This design was run with a modified .lib file in place of the original IHP SG13G2 PDK's. Gate delays, capacitances and power were changed (see the excerpt below), so these are not the results of the original IHP SG13G2. The PDK's .lef, .gds and wire RC files are unchanged.

--- config.mk ---
export PLATFORM = ihp-sg13g2
export DESIGN_NAME = xm_seq_controller
export DESIGN_NICKNAME = d
export VERILOG_FILES = /design/src/rtl/xm_seq_controller.sv
export SDC_FILE = /design/constraint.sdc
export NUM_CORES = 1
export LEC_CHECK = 0
export BUFFER_PORTS_ARGS = -buffer_cell sg13g2_buf_2
export CAP_MARGIN = 20
export CORE_AREA = 30 30 93 96
export CTS_BUF_LIST = sg13g2_buf_8 sg13g2_buf_16
export CTS_CLUSTER_DIAMETER = 150
export DETAILED_ROUTE_END_ITERATION = 6
export DIE_AREA = 0 0 123 126
export LIB_FILES = /design/modified/sg13g2_stdcell_typ_1p20V_25C.lib
export PLACE_DENSITY = 0.72
export SLEW_MARGIN = 30
export SYNTH_ARGS = -nofsm -noshare
export SYNTH_HDL_FRONTEND = slang
export SYNTH_SLANG_ARGS = --single-unit
--- constraint.sdc ---
create_clock -name clk_i -period 1 [get_ports clk_i]
set_clock_uncertainty 0.2 [all_clocks]
set_input_delay 0.1 -clock clk_i [delete_from_list [all_inputs] [get_ports clk_i]]
set_output_delay 0.1 -clock clk_i [all_outputs]
set_load 0.005 [all_outputs]
--- src/rtl/xm_seq_controller.sv ---
// xm_seq_controller: multi-cycle instruction sequencer for the X-Makina core.
// Walks each instruction class through fetch, decode, execute, memory-wait and
// write-back states and drives the PC, register-file and memory strobes.
//
// Optional feature macro: XM_CTRL_TIMEOUT_EN (bus-timeout counter, cause 2).
//
// Ports:
//   clk_i, arst_i            clock, synchronous active-high reset
//   memBusy_i                memory not ready (sampled in wait states)
//   intReq_i, intEn_i        interrupt request / enable
//   instOp_i                 decoded instruction class
//   branchRes_i, byteOp_i    branch condition, byte-wide op
//   regAdrA_i, regAdrB_i     decoded register addresses
//   pcWr_o .. byteOp_o       datapath strobes
//   pcSel_o, regWrMode_o     PC source / write-back source
//   regWrAdr_o, regAdrA_o/B  register-file addresses
//   excAck_o, excCause_o     exception entry pulse / latched cause
//   state_o                  current state (debug)
module xm_seq_controller #(
    parameter int unsigned WORD        = 16,
    parameter int unsigned LR          = 5,
    parameter int unsigned PC          = 7,
    parameter int unsigned MEM_TIMEOUT = 15
) (
    input  logic       clk_i,
    input  logic       arst_i,
    input  logic       memBusy_i,
    input  logic       intReq_i,
    input  logic       intEn_i,
    input  logic [3:0] instOp_i,
    input  logic       branchRes_i,
    input  logic       byteOp_i,
    input  logic [2:0] regAdrA_i,
    input  logic [2:0] regAdrB_i,
    output logic       pcWr_o,
    output logic       regWr_o,
    output logic       irWr_o,
    output logic       memEn_o,
    output logic       memRW_o,
    output logic       byteOp_o,
    output logic [1:0] pcSel_o,
    output logic [1:0] regWrMode_o,
    output logic [2:0] regWrAdr_o,
    output logic [2:0] regAdrA_o,
    output logic [2:0] regAdrB_o,
    output logic       excAck_o,
    output logic [1:0] excCause_o,
    output logic [4:0] state_o
);

    typedef enum logic [4:0] {
        StReset      = 5'd0,
        StFetch      = 5'd1,
        StFetchWait  = 5'd2,
        StDecode     = 5'd3,
        StCondBranch = 5'd4,
        StLinkBranch = 5'd5,
        StAlu        = 5'd6,
        StImmLoad    = 5'd7,
        StMemIssue   = 5'd8,
        StMemWait    = 5'd9,
        StMemWb      = 5'd10,
        StSwap       = 5'd11,
        StSwap2      = 5'd12,
        StExcEntry   = 5'd13
    } state_e;

    localparam logic [2:0] LrAdr    = 3'(LR);
    localparam logic [1:0] CauseInt = 2'd0;
    localparam logic [1:0] CauseIll = 2'd1;
`ifdef XM_CTRL_TIMEOUT_EN
    localparam logic [1:0] CauseBus = 2'd2;
    localparam int unsigned CntW    = $clog2(MEM_TIMEOUT + 1);
`endif

    state_e     state_q, state_d;
    logic [1:0] cause_q, cause_d;
    logic       store_q, store_d;   // current memory op is a store
    logic       int_take;
    state_e     end_state;          // successor of any completing instruction

    // Datapath width and PC index are passed through the core unused here.
    logic unused_params;
    assign unused_params = ^{WORD, PC, MEM_TIMEOUT};

`ifdef XM_CTRL_TIMEOUT_EN
    logic [CntW-1:0] cnt_q, cnt_d;
    logic            tmo_hit;
    // Fires on the busy cycle that brings the count up to MEM_TIMEOUT.
    assign tmo_hit = memBusy_i && (cnt_q == CntW'(MEM_TIMEOUT - 1));
`endif

    assign int_take  = intReq_i && intEn_i;
    assign end_state = int_take ? StExcEntry : StFetch;

    always_comb begin
        state_d     = state_q;
        cause_d     = cause_q;
        store_d     = store_q;
        pcWr_o      = 1'b0;
        regWr_o     = 1'b0;
        irWr_o      = 1'b0;
        memEn_o     = 1'b0;
        memRW_o     = 1'b0;
        byteOp_o    = 1'b0;
        pcSel_o     = 2'd0;
        regWrMode_o = 2'b00;
        regWrAdr_o  = regAdrA_i;
        excAck_o    = 1'b0;

        unique case (state_q)
            StReset: state_d = StFetch;
            StFetch: begin
                memEn_o = 1'b1;
                pcWr_o  = 1'b1;
                state_d = StFetchWait;
            end
            StFetchWait: begin
                if (!memBusy_i) begin
                    irWr_o  = 1'b1;
                    state_d = StDecode;
                end
`ifdef XM_CTRL_TIMEOUT_EN
                else if (tmo_hit) begin
                    state_d = StExcEntry;
                    cause_d = CauseBus;
                end
`endif
            end
            StDecode: begin
                store_d = (instOp_i == 4'd4) || (instOp_i == 4'd6);
                case (instOp_i)
                    4'd0:                      state_d = StCondBranch;
                    4'd1:                      state_d = StLinkBranch;
                    4'd2:                      state_d = StAlu;
                    4'd3, 4'd4, 4'd5, 4'd6:    state_d = StMemIssue;
                    4'd7:                      state_d = StImmLoad;
                    4'd8:                      state_d = StSwap;
                    default: begin
                        state_d = StExcEntry;
                        cause_d = CauseIll;
                    end
                endcase
            end
            StCondBranch: begin
                pcSel_o = 2'd1;
                pcWr_o  = branchRes_i;
                state_d = end_state;
            end
            StLinkBranch: begin
                pcSel_o     = 2'd1;
                pcWr_o      = 1'b1;
                regWr_o     = 1'b1;
                regWrAdr_o  = LrAdr;
                regWrMode_o = 2'b11;
                state_d     = end_state;
            end
            StAlu: begin
                regWr_o = 1'b1;
                state_d = end_state;
            end
            StImmLoad: begin
                regWr_o     = 1'b1;
                regWrMode_o = 2'b10;
                state_d     = end_state;
            end
            StMemIssue: begin
                memEn_o  = 1'b1;
                memRW_o  = store_q;
                byteOp_o = byteOp_i;
                state_d  = StMemWait;
            end
            StMemWait: begin
                if (!memBusy_i) begin
                    state_d = store_q ? end_state : StMemWb;
                end
`ifdef XM_CTRL_TIMEOUT_EN
                else if (tmo_hit) begin
                    state_d = StExcEntry;
                    cause_d = CauseBus;
                end
`endif
            end
            StMemWb: begin
                regWr_o     = 1'b1;
                regWrMode_o = 2'b01;
                byteOp_o    = byteOp_i;
                state_d     = end_state;
            end
            StSwap: begin
                regWr_o    = 1'b1;
                regWrAdr_o = regAdrA_i;
                state_d    = StSwap2;
            end
            StSwap2: begin
                regWr_o    = 1'b1;
                regWrAdr_o = regAdrB_i;
                state_d    = end_state;
            end
            StExcEntry: begin
                regWr_o     = 1'b1;
                regWrAdr_o  = LrAdr;
                regWrMode_o = 2'b11;
                pcSel_o     = 2'd2;
                pcWr_o      = 1'b1;
                excAck_o    = 1'b1;
                state_d     = StFetch;
            end
            default: state_d = StReset;
        endcase

        // Interrupt cause is only recorded when an instruction end actually vectors.
        if (state_d == StExcEntry && state_q != StDecode && state_q != StFetchWait &&
            state_q != StMemWait) begin
            cause_d = CauseInt;
        end
        if (state_q == StMemWait && state_d == StExcEntry && !memBusy_i) begin
            cause_d = CauseInt;
        end
    end

`ifdef XM_CTRL_TIMEOUT_EN
    always_comb begin
        cnt_d = cnt_q;
        if ((state_q == StFetchWait || state_q == StMemWait) && memBusy_i) begin
            cnt_d = cnt_q + 1'b1;
        end
        if (state_d != state_q && (state_d == StFetchWait || state_d == StMemWait)) begin
            cnt_d = '0;
        end
    end

    always_ff @(posedge clk_i) begin
        if (arst_i) begin
            cnt_q <= '0;
        end else begin
            cnt_q <= cnt_d;
        end
    end
`endif

    always_ff @(posedge clk_i) begin
        if (arst_i) begin
            state_q <= StReset;
            cause_q <= CauseInt;
            store_q <= 1'b0;
        end else begin
            state_q <= state_d;
            cause_q <= cause_d;
            store_q <= store_d;
        end
    end

    assign regAdrA_o  = regAdrA_i;
    assign regAdrB_o  = regAdrB_i;
    assign excCause_o = cause_q;
    assign state_o    = state_q;

endmodule
--- ihp-sg13g2_excerpts/config.mk ---
# Excerpt of ihp-sg13g2/config.mk
# A value set with ?= is a default, which the design's own settings replace.
export DONT_USE_CELLS += \
sg13g2_lgcp_1 \
sg13g2_sighold \
sg13g2_slgcp_1 \
sg13g2_dfrbp_2
export IO_PLACER_V ?= Metal2
export IO_PLACER_H ?= Metal3
export MIN_ROUTING_LAYER    ?= Metal2
export MAX_ROUTING_LAYER    ?= Metal5
--- ihp-sg13g2_excerpts/tech.lef ---
# Excerpt of ihp-sg13g2/lef/sg13g2_tech.lef
LAYER Metal2
  TYPE ROUTING ;
  DIRECTION VERTICAL ;
  PITCH 0.48 ;
  WIDTH 0.20 ;
END Metal2
LAYER Metal3
  TYPE ROUTING ;
  DIRECTION HORIZONTAL ;
  PITCH 0.42 ;
  WIDTH 0.20 ;
END Metal3
LAYER Metal4
  TYPE ROUTING ;
  DIRECTION VERTICAL ;
  PITCH 0.48 ;
  WIDTH 0.20 ;
END Metal4
LAYER Metal5
  TYPE ROUTING ;
  DIRECTION HORIZONTAL ;
  PITCH 0.42 ;
  WIDTH 0.20 ;
END Metal5
# Excerpt of ihp-sg13g2/lef/sg13g2_stdcell.lef
SITE CoreSite
  CLASS CORE ;
  SIZE 0.48 BY 3.78 ;
END CoreSite
--- ihp-sg13g2_excerpts/setRC.tcl ---
# Excerpt of ihp-sg13g2/setRC.tcl
# kohm/um and pF/um, for estimates until the routed wires are extracted.
set_layer_rc -layer Metal2 -resistance 2.53519E-03 -capacitance 1.69121E-04
set_layer_rc -layer Metal3 -resistance 1.54329E-03 -capacitance 1.82832E-04
set_layer_rc -layer Metal4 -resistance 6.31424E-04 -capacitance 1.66454E-04
set_layer_rc -layer Metal5 -resistance 6.84051E-04 -capacitance 8.57431E-05
set_wire_rc -signal -resistance 2.07259E-03 -capacitance 1.73072E-04
set_wire_rc -clock -resistance 2.48603E-03 -capacitance 1.44812E-04
--- ihp-sg13g2_excerpts/modified/cells.lib ---
/* modified .lib: these are not the original PDK's values */
/* An excerpt, not the whole library; the values are the modified ones that the flow read. Cells:
   for some kinds of gate, the type with the most instances after synthesis of run 1. It also covers
   part of the worst setup path after layout of run 1. Some of that path's arcs have their delay
   table, with only the index points near the path's slews and loads. Of an arc's conditions, only
   those that set its delay on the path are kept. The other tables are samples, cut to their first
   index points. Other cells, attributes and tables are omitted. */
/* /design/modified/sg13g2_stdcell_typ_1p20V_25C.lib (modified) */
library (sg13g2_stdcell_typ_1p20V_25C) {
  delay_model : table_lookup;
  capacitive_load_unit (1,pf);
  leakage_power_unit : "1pW";
  time_unit : "1ns";
  voltage_unit : "1V";
  nom_voltage : 1.2;
  power_lut_template (POWER_7x7ds1) {
    variable_1 : input_transition_time;
    variable_2 : total_output_net_capacitance;
  }
  lu_table_template (TIMING_DELAY_7x7ds1) {
    variable_1 : input_net_transition;
    variable_2 : total_output_net_capacitance;
  }
  power_lut_template (passive_POWER_7x1ds1) {
    variable_1 : input_transition_time;
  }
  cell (sg13g2_a21oi_1) {
    area : 9.072;
    cell_leakage_power : 223.23;
    pin (Y) {
      direction : "output";
      function : "!((A1*A2)+B1)";
      timing () {
        related_pin : "A1";
        timing_sense : negative_unate;
        timing_type : combinational;
        cell_rise (TIMING_DELAY_7x7ds1) {
          index_1 ("0.0186, 0.0966");
          index_2 ("0.001, 0.0234");
          values ( \
            "0.0394046, 0.150111", \
            "0.0610242, 0.177376" \
          );
        }
      }
      internal_power () {
        related_pin : "B1";
        rise_power (POWER_7x7ds1) {
          index_1 ("0.0186, 0.0966, 0.174");
          index_2 ("0.001, 0.0234");
          values ( \
            "0.00251345, 0.00301494", \
            "0.00244683, 0.00273601", \
            "0.00261942, 0.00265021" \
          );
        }
      }
    }
    pin (A1) {
      direction : "input";
      capacitance : 0.00210974;
    }
    pin (A2) {
      direction : "input";
      capacitance : 0.00213464;
    }
    pin (B1) {
      direction : "input";
      capacitance : 0.0020148;
    }
  }
  cell (sg13g2_and3_1) {
    area : 12.7008;
    cell_leakage_power : 327.056;
    pin (X) {
      direction : "output";
      function : "(A*B*C)";
      timing () {
        related_pin : "A";
        timing_sense : positive_unate;
        timing_type : combinational;
        cell_rise (TIMING_DELAY_7x7ds1) {
          index_1 ("0.0186, 0.0966, 0.174");
          index_2 ("0.001, 0.0234, 0.039");
          values ( \
            "0.0719203, 0.132406, 0.167577", \
            "0.09736, 0.158254, 0.193655", \
            "0.115879, 0.178002, 0.21342" \
          );
        }
      }
    }
    pin (A) {
      direction : "input";
      capacitance : 0.00248501;
    }
    pin (B) {
      direction : "input";
      capacitance : 0.00246412;
    }
    pin (C) {
      direction : "input";
      capacitance : 0.00247203;
    }
  }
  cell (sg13g2_buf_1) {
    area : 7.2576;
    cell_leakage_power : 247.11;
    pin (X) {
      direction : "output";
      function : "A";
    }
    pin (A) {
      direction : "input";
      capacitance : 0.00192388;
    }
  }
  cell (sg13g2_buf_2) {
    area : 9.072;
    pin (X) {
      direction : "output";
      function : "A";
      timing () {
        related_pin : "A";
        timing_sense : positive_unate;
        timing_type : combinational;
        cell_rise (TIMING_DELAY_7x7ds1) {
          index_1 ("0.0186, 0.0966, 0.174");
          index_2 ("0.001, 0.0468, 0.078");
          values ( \
            "0.0538256, 0.121154, 0.163168", \
            "0.0897681, 0.158134, 0.200102", \
            "0.113024, 0.182812, 0.224844" \
          );
        }
        cell_fall (TIMING_DELAY_7x7ds1) {
          index_1 ("0.0186, 0.0966, 0.174");
          index_2 ("0.001, 0.0468");
          values ( \
            "0.0586058, 0.117665", \
            "0.0934356, 0.153743", \
            "0.116335, 0.178471" \
          );
        }
      }
    }
    pin (A) {
      direction : "input";
      capacitance : 0.00222637;
    }
  }
  cell (sg13g2_dfrbpq_1) {
    area : 48.9888;
    cell_leakage_power : 1021.03;
    pin (Q) {
      direction : "output";
      function : "IQ";
    }
    pin (CLK) {
      direction : "input";
      capacitance : 0.00271429;
      internal_power () {
        rise_power (passive_POWER_7x1ds1) {
          index_1 ("0.0186, 0.0966");
          values ( \
            "0.0121515, 0.0117266" \
          );
        }
      }
    }
    pin (D) {
      direction : "input";
      capacitance : 0.00139123;
    }
    pin (RESET_B) {
      direction : "input";
      capacitance : 0.00498493;
    }
    ff (IQ,IQN) {
      clear : "RESET_B'";
      clocked_on : "CLK";
      next_state : "D";
    }
  }
  cell (sg13g2_dfrbpq_2) {
    area : 50.8032;
    pin (Q) {
      direction : "output";
      function : "IQ";
      timing () {
        related_pin : "CLK";
        timing_sense : non_unate;
        timing_type : rising_edge;
        cell_fall (TIMING_DELAY_7x7ds1) {
          index_1 ("0.0186, 0.0966");
          index_2 ("0.001, 0.0468");
          values ( \
            "0.141777, 0.194794", \
            "0.173717, 0.226673" \
          );
        }
      }
    }
    pin (CLK) {
      direction : "input";
      capacitance : 0.00272348;
    }
    pin (D) {
      direction : "input";
      capacitance : 0.00139481;
    }
    pin (RESET_B) {
      direction : "input";
      capacitance : 0.00502811;
    }
    ff (IQ,IQN) {
      clear : "RESET_B'";
      clocked_on : "CLK";
      next_state : "D";
    }
  }
  cell (sg13g2_inv_1) {
    area : 5.4432;
    cell_leakage_power : 87.5744;
    pin (Y) {
      direction : "output";
      function : "!(A)";
      timing () {
        related_pin : "A";
        timing_sense : negative_unate;
        timing_type : combinational;
        cell_rise (TIMING_DELAY_7x7ds1) {
          index_1 ("0.0186, 0.0966, 0.174");
          index_2 ("0.001, 0.0234, 0.039");
          values ( \
            "0.0205647, 0.0848969, 0.128137", \
            "0.0398334, 0.127379, 0.172342", \
            "0.0494593, 0.16103, 0.211237" \
          );
        }
      }
    }
    pin (A) {
      direction : "input";
      capacitance : 0.00200722;
    }
  }
  cell (sg13g2_mux2_1) {
    area : 18.144;
    cell_leakage_power : 371.972;
    pin (X) {
      direction : "output";
      function : "(!S*A0)+(S*A1)";
      timing () {
        related_pin : "A0";
        timing_sense : positive_unate;
        timing_type : combinational;
        cell_rise (TIMING_DELAY_7x7ds1) {
          index_1 ("0.0186, 0.0966, 0.174");
          index_2 ("0.001, 0.0234");
          values ( \
            "0.0482127, 0.0913093", \
            "0.0698852, 0.113185", \
            "0.0846331, 0.128478" \
          );
        }
      }
    }
    pin (A0) {
      direction : "input";
      capacitance : 0.00222444;
    }
    pin (A1) {
      direction : "input";
      capacitance : 0.00230769;
    }
    pin (S) {
      direction : "input";
      capacitance : 0.00404025;
    }
  }
  cell (sg13g2_nand2_1) {
    area : 7.2576;
    cell_leakage_power : 111.306;
    pin (Y) {
      direction : "output";
      function : "!(A*B)";
      timing () {
        related_pin : "A";
        timing_sense : negative_unate;
        timing_type : combinational;
        cell_rise (TIMING_DELAY_7x7ds1) {
          index_1 ("0.0186, 0.0966, 0.174");
          index_2 ("0.001, 0.0234, 0.039");
          values ( \
            "0.0181744, 0.0694882, 0.104077", \
            "0.0349645, 0.10361, 0.139433", \
            "0.0433434, 0.130646, 0.170747" \
          );
        }
      }
    }
    pin (A) {
      direction : "input";
      capacitance : 0.00265506;
    }
    pin (B) {
      direction : "input";
      capacitance : 0.00273987;
    }
  }
  cell (sg13g2_nor2_1) {
    area : 7.2576;
    pin (Y) {
      direction : "output";
      function : "!(A+B)";
      timing () {
        related_pin : "B";
        timing_sense : negative_unate;
        timing_type : combinational;
        cell_rise (TIMING_DELAY_7x7ds1) {
          index_1 ("0.0186, 0.0966");
          index_2 ("0.001, 0.0234, 0.039");
          values ( \
            "0.022684, 0.107446, 0.165105", \
            "0.0373237, 0.13004, 0.187764" \
          );
        }
      }
    }
    pin (A) {
      direction : "input";
      capacitance : 0.00203726;
    }
    pin (B) {
      direction : "input";
      capacitance : 0.00195577;
    }
  }
  cell (sg13g2_nor3_1) {
    area : 9.072;
    cell_leakage_power : 199.677;
    pin (Y) {
      direction : "output";
      function : "!(A+B+C)";
      internal_power () {
        related_pin : "C";
        rise_power (POWER_7x7ds1) {
          index_1 ("0.0186, 0.0966");
          index_2 ("0.001, 0.0234, 0.039");
          values ( \
            "0.00250378, 0.00277919, 0.00277377", \
            "0.00238999, 0.00259837, 0.00261108" \
          );
        }
      }
    }
    pin (A) {
      direction : "input";
      capacitance : 0.00201736;
    }
    pin (B) {
      direction : "input";
      capacitance : 0.00202491;
    }
    pin (C) {
      direction : "input";
      capacitance : 0.00194217;
    }
  }
  cell (sg13g2_o21ai_1) {
    area : 9.072;
    cell_leakage_power : 244.415;
    pin (Y) {
      direction : "output";
      function : "!((A1+A2)*B1)";
      timing () {
        related_pin : "B1";
        timing_sense : negative_unate;
        timing_type : combinational;
        when : "(!A1 * A2)";
        cell_fall (TIMING_DELAY_7x7ds1) {
          index_1 ("0.0186, 0.0966, 0.174");
          index_2 ("0.001, 0.0234");
          values ( \
            "0.0280899, 0.115387", \
            "0.0472132, 0.151713", \
            "0.057368, 0.182765" \
          );
        }
      }
    }
    pin (A1) {
      direction : "input";
      capacitance : 0.0030344;
    }
    pin (A2) {
      direction : "input";
      capacitance : 0.00300654;
    }
    pin (B1) {
      direction : "input";
      capacitance : 0.00288867;
    }
  }
  cell (sg13g2_or2_1) {
    area : 9.072;
    cell_leakage_power : 196.47;
    pin (X) {
      direction : "output";
      function : "(A+B)";
      timing () {
        related_pin : "A";
        timing_sense : positive_unate;
        timing_type : combinational;
        cell_rise (TIMING_DELAY_7x7ds1) {
          index_1 ("0.0186, 0.0966");
          index_2 ("0.001, 0.0234");
          values ( \
            "0.0535484, 0.116224", \
            "0.0888539, 0.152027" \
          );
        }
      }
    }
    pin (A) {
      direction : "input";
      capacitance : 0.00190094;
    }
    pin (B) {
      direction : "input";
      capacitance : 0.00176878;
    }
  }
  cell (sg13g2_tiehi) {
    area : 7.2576;
    cell_leakage_power : 162.585;
    pin (L_HI) {
      direction : "output";
      function : "1";
    }
  }
  cell (sg13g2_xnor2_1) {
    area : 14.5152;
    cell_leakage_power : 319.418;
    pin (Y) {
      direction : "output";
      function : "!(A^B)";
      timing () {
        related_pin : "A";
        timing_sense : non_unate;
        timing_type : combinational;
        cell_rise (TIMING_DELAY_7x7ds1) {
          index_1 ("0.0186, 0.0966");
          index_2 ("0.001, 0.0234");
          values ( \
            "0.0484125, 0.165909", \
            "0.0729246, 0.194539" \
          );
        }
      }
    }
    pin (A) {
      direction : "input";
      capacitance : 0.00371038;
    }
    pin (B) {
      direction : "input";
      capacitance : 0.00335828;
    }
  }
}
(results with the modified .lib)
-- The excerpt's cells in the synthesized netlist of run 1
- cells by type (cell ; count ; total area (um^2)):
    a21oi_1 ; 11 ; 99.8
    nor3_1 ; 9 ; 81.6
    buf_1 ; 9 ; 65.3
    nand2_1 ; 9 ; 65.3
    nor2_1 ; 9 ; 65.3
    o21ai_1 ; 8 ; 72.6
    inv_1 ; 8 ; 43.5
    dfrbpq_1 ; 6 ; 293.9
    xnor2_1 ; 4 ; 58.1
    and3_1 ; 2 ; 25.4
    buf_2 ; 2 ; 18.1
    or2_1 ; 2 ; 18.1
    mux2_1 ; 1 ; 18.1
    tiehi ; 1 ; 7.3
    other types (13) ; 34 ; 408.2
    total ; 115 ; 1340.8

-- Worst setup path after layout of run 1, arc by arc
With extracted wires. A load is pins plus wire; the timer also models wire resistance, so a delay can differ from the table's value at that load.
- kind: register to output
- launch clock arrival: 0.1126 ns
- arcs (cell ; pins ; edges ; wire delay to the input (ns) ; input slew (ns) ; fanout ; output load (pF) ; cell delay (ns)):
    dfrbpq_2 ; CLK->Q ; rise->fall ; 0.0000 ; 0.0197 ; 8 ; 0.0266 ; 0.1716
    buf_2 ; A->X ; fall->fall ; 0.0004 ; 0.0453 ; 5 ; 0.0176 ; 0.0920
    nor2_1 ; B->Y ; fall->rise ; 0.0001 ; 0.0378 ; 2 ; 0.0085 ; 0.0554
    o21ai_1 ; B1->Y ; rise->fall ; 0.0001 ; 0.0563 ; 2 ; 0.0083 ; 0.0683
    a21oi_1 ; A1->Y ; fall->rise ; 0.0001 ; 0.0618 ; 1 ; 0.0056 ; 0.0748
    buf_2 ; A->X ; rise->rise ; 0.0000 ; 0.0593 ; 1 ; 0.0140 ; 0.0917
- arrival: 0.6676 ns
- required time: 0.7000 ns
- slack: 0.0324 ns

(results with the modified .lib)
==> flow_metrics.tcl, run 1 <==
set metrics [dict create \
    hold_viol 0 \
    core_um2 4010 \
    grt_pass1_vias 900 \
    globalRoutemetal3Util 0.0648 \
    rsz0062_at_grt "yes" \
    p_per_area_nw_per_um2 525 \
    antenna_left 0 \
    fin_nets 184 \
    ys.warnings.count 1 \
    grt_pass1_wl_um 6030 \
    hpwl_um 3630 \
    critPathMaxFanout 8 \
    clock_latency_ps 110 \
    gp_congestion 0.595 \
    crit_family "buffers and inverters" \
    busiest_layer "Metal2" \
    drcViolationCount 0 \
    clockRootBuffer "buf_8" \
    final_layout_size_suffix_gt1_frac 0.370 \
    cp-endpoint "regWrAdr_o[0]" \
    outcome "completed" \
    netlist.area_leader.share 0.219 \
    path_class "flop to primary output" \
    cts_buffers 3 \
    leakagePower_nw 375 \
    min_period_over_period 0.968 \
    num_rows 17 \
    via_per_inst 5.48 \
    ys_ff_latch 6 \
    critPathLaunchType "flop" \
    clock-sinks 6 \
    whs_ps 4.87 \
    cp-startpoint "state_o[1]" \
    routed_wl_um 4240 \
    num_io_pins 44 \
    crit_buf_inv 2 \
    r2r_start "state_o[0]" \
    antenna_found_initial 0 \
    worstPathArrival_ps 670 \
    groute.usage.overall 0.0355 \
    worstMarginPinSlew_ps 132 \
    first_pass_iters 4 \
    slew_violations 0 \
    grt_max_degree 9 \
    area_growth_pct 37.6 \
    finalSetupTns_ps 0 \
    use_metal4 0 \
    drv_fanout 0 \
    r2r-end "state_o[2]" \
    fill_cells 280 \
    metal2_usage 0.0786 \
    slowest_stage "dfrbpq_2" \
    cp.depth 5 \
    cp_cell_sequence "buf_2 > nor2_1 > o21ai_1 > a21oi_1 > buf_2" \
    tap-cell-count 0 \
    clock_path_buffers 2 \
    yosysTopAreaCell "dfrbpq_1" \
    worst-r2r-setup-slack_ps 60 \
    postSynthCellCount 115 \
    diodes 0 \
    clk_pin_slew_ps 20 \
    overflow 0 \
    syn_area_um2 1340 \
    synth.avg_cell_area_um2 11.7 \
    synth-main-ff-cell "dfrbpq_1" \
    setup_viol 0 \
    dr_total_vias 905 \
    ys_types 27 \
    critical_path.most_common_cell "buf_2" \
    initial_core_util 0.334 \
    hold_path_class "primary input to flop" \
    critPathMaxStageDelay_ps 170 \
    design.die.area_um2 15500 \
    max_freq_mhz 1030 \
    ys_seq_area_frac 0.219 \
    drtIter0Drc 43 \
    die_w_um 123 \
    reg2regPathDepth 5 \
    min_period_ps 968 \
    worstSetupEndpointType "primary output" \
    peakVddDrop_v 0.00594 \
    synth.area.top_cells "dfrbpq_1 (22%), a21oi_1 (7.4%), buf_8 (7.0%)" \
    h-tree-depth 1 \
    cts_tree "done" \
    crit_required_ps 700 \
    hold_start "instOp_i[0]" \
    io_buffers 41 \
    die_h_um 126 \
    relSlewSlack 0.947 \
    wl_per_cell_um 25.7 \
    drv_cap 0 \
]
==> per-layer routing <==
metal / vias up / routed length (um)
Metal1: 479 / -
Metal2: 419 / 2110
Metal3: 7 / 2120
Metal4: 0 / 15
Metal5: - / 0
==> stage by stage <==
stage	instance area, um^2	util	worst slack [ps]	cells	power (W)
after floorplan	1380	-	156	121	0.000571
after global placement	1650	0.413	55.2	157	0.000658
after detailed placement	1650	0.413	36.5	157	0.000663
after CTS	1770	0.440	0.233	162	0.000941
after global routing	1850	0.460	-11.4	165	0.00101
final	1850	0.460	32.4	165	0.000968
==> report_power, final <==
group / internal (W) / switching [W]
registers: 0.000394 / 0.0000202
logic: 0.000143 / 0.000139
clock network: 0.000206 / 0.0000656
==> state kept, by name, indices dropped and copies added, names as in the netlist <==
register,count
state_o,4
store_q,1
excCause_o,1
==> worst register-to-register path: stages, from the launching register on <==
cell and delay (ps):
dfrbpq_2 180, buf_2 100, nand3b_1 90, a21o_1 100, a21o_1 90, a21oi_2 60
==> repair_timing <==
item | 4_1_cts | 5_1_grt
setup endpoints to repair | 3 | 12
pin swaps | 0 | 4
setup buffers | 0 | 3
resized for setup | 4 | 12
hold buffers | 2 | 0
hold endpoints to repair | 6 | 0
==> layout by cell type, fill, tap and decap left out, types with 2 or more instances in the layout <==
master / count
buf_2: 48
a21o_1: 4
nor2_1: 9
a22oi_1: 2
nor2b_1: 5
xnor2_1: 4
dlygate4sd3_1: 2
dfrbpq_2: 4
buf_1: 4
dfrbpq_1: 2
and2_1: 2
nor3_1: 9
buf_8: 5
nand2_1: 8
nor4_1: 2
or2_1: 2
tiehi: 6
a21oi_1: 11
nand3_1: 4
and3_1: 2
o21ai_1: 8
tielo: 2
inv_1: 7
nand2b_1: 5
==> worst min path at each step <==
stage / end / slack, ps / cells after the start
floorplan: state_o[2] / -60 / 1
global placement: store_q / 30 / 2
detailed placement: store_q / 30 / 2
CTS: state_o[1] / 6 / 4
global route: state_o[1] / 20 / 4
finish: state_o[1] / 5 / 4
==> logic make-up after synthesis <==
kind of cell | after synthesis | share of synthesized area
xor gates and xnor gates | 4 | 0.0433
buffers and inverters | 23 | 0.165
muxes | 1 | 0.0135
AOI/OAI and AO/OA | 27 | 0.204
DFF | 6 | 0.219
other | 2 | 0.0108
and+or+nand+nor | 52 | 0.344
==> Yosys cell counts (3+ instances only) <==
| library cell | instances |
|---|---|
| a21oi_1 | 11 |
| buf_1 | 9 |
| nand2_1 | 9 |
| nor2_1 | 9 |
| nor3_1 | 9 |
| inv_1 | 8 |
| o21ai_1 | 8 |
| dfrbpq_1 | 6 |
| nand2b_1 | 5 |
| nor2b_1 | 5 |
| a21o_1 | 4 |
| buf_8 | 4 |
| nand3_1 | 4 |
| xnor2_1 | 4 |
| nor4_1 | 3 |
==> cell type report <==
type	count	area, um^2	share of cell area
multi-input combinational	84	826	0.447
timing repair buffer	56	544	0.295
sequential	6	301	0.163
clock buffer	3	70.8	0.0383
tie	8	58.1	0.0315
inverter	8	45.4	0.0246
(Power assumes the default switching activity.)
==> inputs of run 2 (changes only) <==
--- a/config.mk
+++ b/config.mk
@@ -13,6 +13,7 @@
 export DETAILED_ROUTE_END_ITERATION = 6
 export DIE_AREA = 0 0 123 126
 export LIB_FILES = /design/modified/sg13g2_stdcell_typ_1p20V_25C.lib
+export MAX_ROUTING_LAYER = Metal4
 export PLACE_DENSITY = 0.72
 export SLEW_MARGIN = 30
 export SYNTH_ARGS = -nofsm -noshare
==> constraint.sdc (replaced) <==
create_clock -name clk_i -period 1 [get_ports clk_i]
set_clock_uncertainty 0.2 [all_clocks]
set_input_delay 0.1 -clock clk_i [delete_from_list [all_inputs] [get_ports clk_i]]
set_output_delay 0.1 -clock clk_i [all_outputs]
set_load 0.01 [all_outputs]
(results with the modified .lib)
==> run 2 against run 1 <==
Compared with the run above: final area increased by 7.7%; sequential power about the same; cell count increased by 6.1%; total power increased by 8.0%; fmax decreased by 1.4%; die area unchanged; largest power group unchanged.
==> flow_metrics.tcl, run 2 (synthesis results as in run 1) <==
set metrics [dict create \
    crit_required_ps 700 \
    final_cell_mix "buf_2 (46), buf_1 (12), a21oi_1 (10)" \
    clk_pin_slew_ps 20 \
    path_class "flop to primary output" \
    min_period_over_period 0.981 \
    critPathLaunchType "flop" \
    relSlewSlack 0.943 \
    core_um2 4010 \
    p_per_area_nw_per_um2 526 \
    dpl_cell_area_um2 1670 \
    die_h_um 126 \
    p_seq_frac 0.399 \
    clock_latency_ps 110 \
    clock_path_buffers 2 \
    via_per_inst 5.66 \
    peakVddDrop_v 0.00530 \
    fill_cells 256 \
    grt_pass1_vias 982 \
    metal4WireLength_um 70 \
    swShare 0.245 \
    io_buffers 41 \
    clock_power_share 0.257 \
    setup_viol 0 \
    grt_pass1_wl_um 6460 \
    max_freq_mhz 1020 \
    dr_total_vias 991 \
    worstPathArrival_ps 680 \
    numPlacedInstances 159 \
    routed_wl_um 4560 \
    p_sw_w 0.000256 \
    r2r_start "state_o[1]" \
    drtIter0Drc 52 \
    drv_fanout 0 \
    wl_per_cell_um 26.0 \
    die_w_um 123 \
    worstHoldPathCells 4 \
    fin_cells 175 \
    r2r-end "excCause_o[0]" \
    slew_violations 0 \
    num_io_pins 44 \
    rsz0062_at_grt "yes" \
    design_area_um2 1990 \
    tap-cell-count 0 \
    diodes 0 \
    worstSetupEndpointType "primary output" \
    design.die.area_um2 15500 \
    grt_max_degree 9 \
    critPathMaxFanout 8 \
    num_rows 17 \
    layout_commonest_cell "buf_2" \
    final_layout_size_suffix_gt1_frac 0.389 \
    area_growth_pct 48.2 \
    p_int_w 0.000789 \
    drv_cap 0 \
    min_period_ps 981 \
    worstMarginPinSlew_ps 143 \
    cts_tree "done" \
    hold_viol 0 \
    cts_buffers 3 \
    hpwl_um 3740 \
    overflow 0 \
    largest_reg_flops 4 \
    p_comb_frac 0.344 \
    hold_start "instOp_i[2]" \
    clock-sinks 6 \
    outcome "completed" \
    antenna_left 0 \
    h-tree-depth 1 \
    wl_metal2_um 2220 \
    worst-r2r-setup-slack_ps 60 \
    initial_core_util 0.334 \
    holdPathEnd "state_o[1]" \
    fin_nets 194 \
    gp_congestion 0.742 \
    leakagePower_nw 366 \
    clockRootBuffer "buf_8" \
    final_util 0.495 \
    groute.usage.overall 0.0521 \
    reg2regPathDepth 6 \
    first_pass_iters 4 \
    drcViolationCount 0 \
    antenna_found_initial 0 \
    wl_metal3_um 2270 \
    hold_path_class "primary input to flop" \
]
## run 2: cell count changes in the layout (fill, tap and decap cells not counted), moves of 2 or more
cell	change
inv_2	+2
buf_1	+8
inv_1	-3
buf_2	-2
buf_8	+3
## run 2: power by group through the flow
stage	Clock [W]	Sequential [W]	Combinational, W
after global placement	0	0.000409	0.000266
final	0.000269	0.000417	0.000360
after CTS	0.000271	0.000413	0.000284
after detailed placement	0	0.000411	0.000273
after floorplan	0	0.000408	0.000177
after global routing	0.000281	0.000419	0.000396
## run 2: final cells by class
type	count	area, um^2	area share
inverter	8	54.4	0.0274
tie	8	58.1	0.0292
clock buffer	3	70.8	0.0356
multi-input combinational	84	831	0.418
timing repair buffer	66	671	0.338
sequential	6	301	0.152
## run 2: worst max path at each step
stage,to,slack [ps],cells after the start,startpoint
after floorplan,pcSel_o[1],120,4,state_o[3]
after global placement,pcWr_o,80,5,state_o[2]
after detailed placement,excCause_o[0],60,5,state_o[0]
after CTS,regWr_o,-4,5,state_o[0]
after global routing,pcWr_o,-20,5,state_o[2]
final,regWr_o,20,5,state_o[2]
## run 2: critical path, cell delays in order (launching register included)
cell	delay, ps
dfrbpq_2	200
buf_8	90
buf_1	70
o21ai_1	60
nor2_1	60
buf_2	90
## run 2: per-stage QoR
stage,setup slack [ps],hold WS (ps),total power [W],setup TNS [ps]
final,19.1,16.8,0.00105,0
after global routing,-16.3,27.8,0.00110,-63.8
after CTS,-3.95,5.65,0.000968,-3.95
after detailed placement,64.9,27.0,0.000684,0
after global placement,83.7,25.2,0.000675,0
after floorplan,119,-58.1,0.000584,0
## run 2: routing by layer
layer / up-vias / global-route usage / part of all wire
Metal4: 0 / 0 / 0.015
Metal5: - / - / 0
Metal1: 500 / - / -
Metal3: 28 / 0.0682 / 0.50
Metal2: 463 / 0.0828 / 0.49
## run 2: repair_timing
item | 4_1_cts | 5_1_grt
endpoints found under the setup margin | 6 | 10
endpoints found under the hold margin | 6 | 0
hold buffers | 3 | 0
pin swaps | 0 | 9
resized for setup | 7 | 21
setup buffers | 0 | 10
==> inputs of run 3 (changes only) <==
--- a/config.mk
+++ b/config.mk
@@ -7,14 +7,13 @@
 export LEC_CHECK = 0
 export BUFFER_PORTS_ARGS = -buffer_cell sg13g2_buf_2
 export CAP_MARGIN = 20
-export CORE_AREA = 30 30 93 96
+export CORE_MARGIN = 30
+export CORE_UTILIZATION = 25
 export CTS_BUF_LIST = sg13g2_buf_8 sg13g2_buf_16
-export CTS_CLUSTER_DIAMETER = 150
 export DETAILED_ROUTE_END_ITERATION = 6
-export DIE_AREA = 0 0 123 126
 export LIB_FILES = /design/modified/sg13g2_stdcell_typ_1p20V_25C.lib
 export MAX_ROUTING_LAYER = Metal4
-export PLACE_DENSITY = 0.72
+export PLACE_DENSITY = 0.48
 export SLEW_MARGIN = 30
 export SYNTH_ARGS = -nofsm -noshare
 export SYNTH_HDL_FRONTEND = slang
(results with the modified .lib)
==> run 3 against run 2 <==
Compared with the run above: core utilization decreased by 13 points; non-clock buffer count decreased by 10; fmax increased by 2.0%; cell count decreased by 5.7%; largest power group unchanged; critical path depth unchanged; combinational power decreased by 13%; first-iteration DRC count decreased by 17%; critical path type unchanged; sequential power decreased by 1%; via count decreased by 9.0%; flip-flop and latch count unchanged; die area increased by 15%.
==> flow_metrics.tcl, run 3 (synthesis results as in run 1) <==
set metrics [dict create \
    wl_per_cell_um 25.9 \
    io_buffers 41 \
    hold_path_class "primary input to flop" \
    first_pass_iters 4 \
    hold_viol 0 \
    final_layout_size_suffix_gt1_frac 0.382 \
    layout_commonest_cell "buf_2" \
    grt_pass1_wl_um 6360 \
    clockRootBuffer "buf_8" \
    cts_buffers 3 \
    overflow 0 \
    peakVddDrop_v 0.00543 \
    worstHoldPathCells 4 \
    p_int_w 0.000759 \
    dr_total_vias 902 \
    worstMarginPinSlew_ps 142 \
    core_um2 5240 \
    slew_violations 0 \
    min_period_ps 962 \
    hpwl_um 3740 \
    r2r-end "state_o[2]" \
    drv_cap 0 \
    num_rows 19 \
    num_io_pins 44 \
    metal4WireLength_um 61 \
    routed_wl_um 4280 \
    via_per_inst 5.47 \
    design.die.area_um2 17800 \
    antenna_found_initial 0 \
    grt_pass1_vias 956 \
    initial_core_util 0.256 \
    antenna_left 0 \
    numPlacedInstances 156 \
    crit_required_ps 700 \
    diodes 0 \
    holdPathEnd "store_q" \
    wl_metal2_um 2070 \
    r2r_start "state_o[0]" \
    final_cell_mix "buf_2 (44), a21oi_1 (11), nor2_1 (9), nor3_1 (9)" \
    h-tree-depth 1 \
    final_util 0.361 \
    rsz0062_at_grt "yes" \
    p_sw_w 0.000243 \
    p_seq_frac 0.412 \
    drcViolationCount 0 \
    max_freq_mhz 1040 \
    min_period_over_period 0.962 \
    tap-cell-count 0 \
    clock-sinks 6 \
    path_class "flop to primary output" \
    critPathLaunchType "flop" \
    whs_ps 17.9 \
    hold_start "instOp_i[0]" \
    cts_tree "done" \
    p_comb_frac 0.314 \
    gp_congestion 0.735 \
    clk_pin_slew_ps 20 \
    area_growth_pct 41.1 \
    grt_max_degree 9 \
    worst-r2r-setup-slack_ps 70 \
    wl_metal3_um 2150 \
    fin_nets 184 \
    largest_reg_flops 4 \
    clock_path_buffers 2 \
    critPathMaxFanout 8 \
    leakagePower_nw 587 \
    die_w_um 133 \
    swShare 0.242 \
    clock_power_share 0.274 \
    fin_cells 165 \
    relSlewSlack 0.943 \
    groute.usage.overall 0.0444 \
    setup_viol 0 \
    clock_latency_ps 110 \
    p_per_area_nw_per_um2 530 \
    worstPathArrival_ps 660 \
    drv_fanout 0 \
    reg2regPathDepth 5 \
    die_h_um 133 \
    drtIter0Drc 43 \
    worstSetupEndpointType "primary output" \
    outcome "completed" \
]
==> run 3: changes by cell type in the layout (fill, tap and decap cells not counted), sizes merged <==
cell         change
buf              -9
dlygate4sd3      -1
==> run 3: timing repair <==
action	in CTS	in global routing
hold buffers	2	0
endpoints found under the hold margin	6	0
endpoints found under the setup margin	6	10
setup buffers	0	4
pin swaps	0	1
resized for setup	12	9
==> run 3: worst max-delay path, cell delays in order, from the launching register on <==
cell	delay, ps
dfrbpq_2	170
buf_2	90
or2_1	120
a21oi_1	70
nor2_1	20
buf_2	70
==> run 3: worst max-delay path by stage <==
| stage | startpoint | slack [ps] | depth (start not counted) | to |
|---|---|---|---|---|
| after floorplan | state_o[3] | 120 | 4 | pcSel_o[1] |
| after global placement | state_o[2] | 50 | 5 | state_o[2] |
| after detailed placement | state_o[2] | 20 | 5 | state_o[2] |
| after CTS | state_o[3] | 8 | 4 | pcWr_o |
| after global routing | state_o[0] | -9 | 5 | pcWr_o |
| final | state_o[0] | 40 | 5 | regWr_o |
==> run 3: routing by layer <==
metal	track usage	part of all wire	vias up
Metal5	-	0	-
Metal4	0	0.014	0
Metal3	0.0547	0.50	18
Metal2	0.0755	0.48	408
Metal1	-	-	476
==> run 3: final cells by class <==
cell class              instances  area [um^2]
fillers                       367         3350
multi-input cells              84          836
repair buffers                 56          577
flip-flops and latches          6          301
clock buffers                   3         70.8
tie cells                       8         58.1
inverters                       8         49.0
==> run 3: power by group through the flow <==
| stage | Combinational (W) | Sequential [W] | Clock, W |
|---|---|---|---|
| finish | 0.000315 | 0.000413 | 0.000275 |
| global route | 0.000349 | 0.000416 | 0.000291 |
| CTS | 0.000292 | 0.000413 | 0.000279 |
| detailed placement | 0.000271 | 0.000408 | 0 |
| global placement | 0.000270 | 0.000408 | 0 |
| floorplan | 0.000177 | 0.000408 | 0 |
==> run 3: stage by stage <==
step / TNS, ps / area, um^2 / worst slack [ps] / total power, W
final: 0 / 1890 / 37.9 / 0.00100
after global routing: -25.6 / 1890 / -8.77 / 0.00106
after CTS: 0 / 1800 / 8.05 / 0.000984
after detailed placement: 0 / 1650 / 21.6 / 0.000679
after global placement: 0 / 1650 / 51.0 / 0.000678
after floorplan: 0 / 1380 / 119 / 0.000584
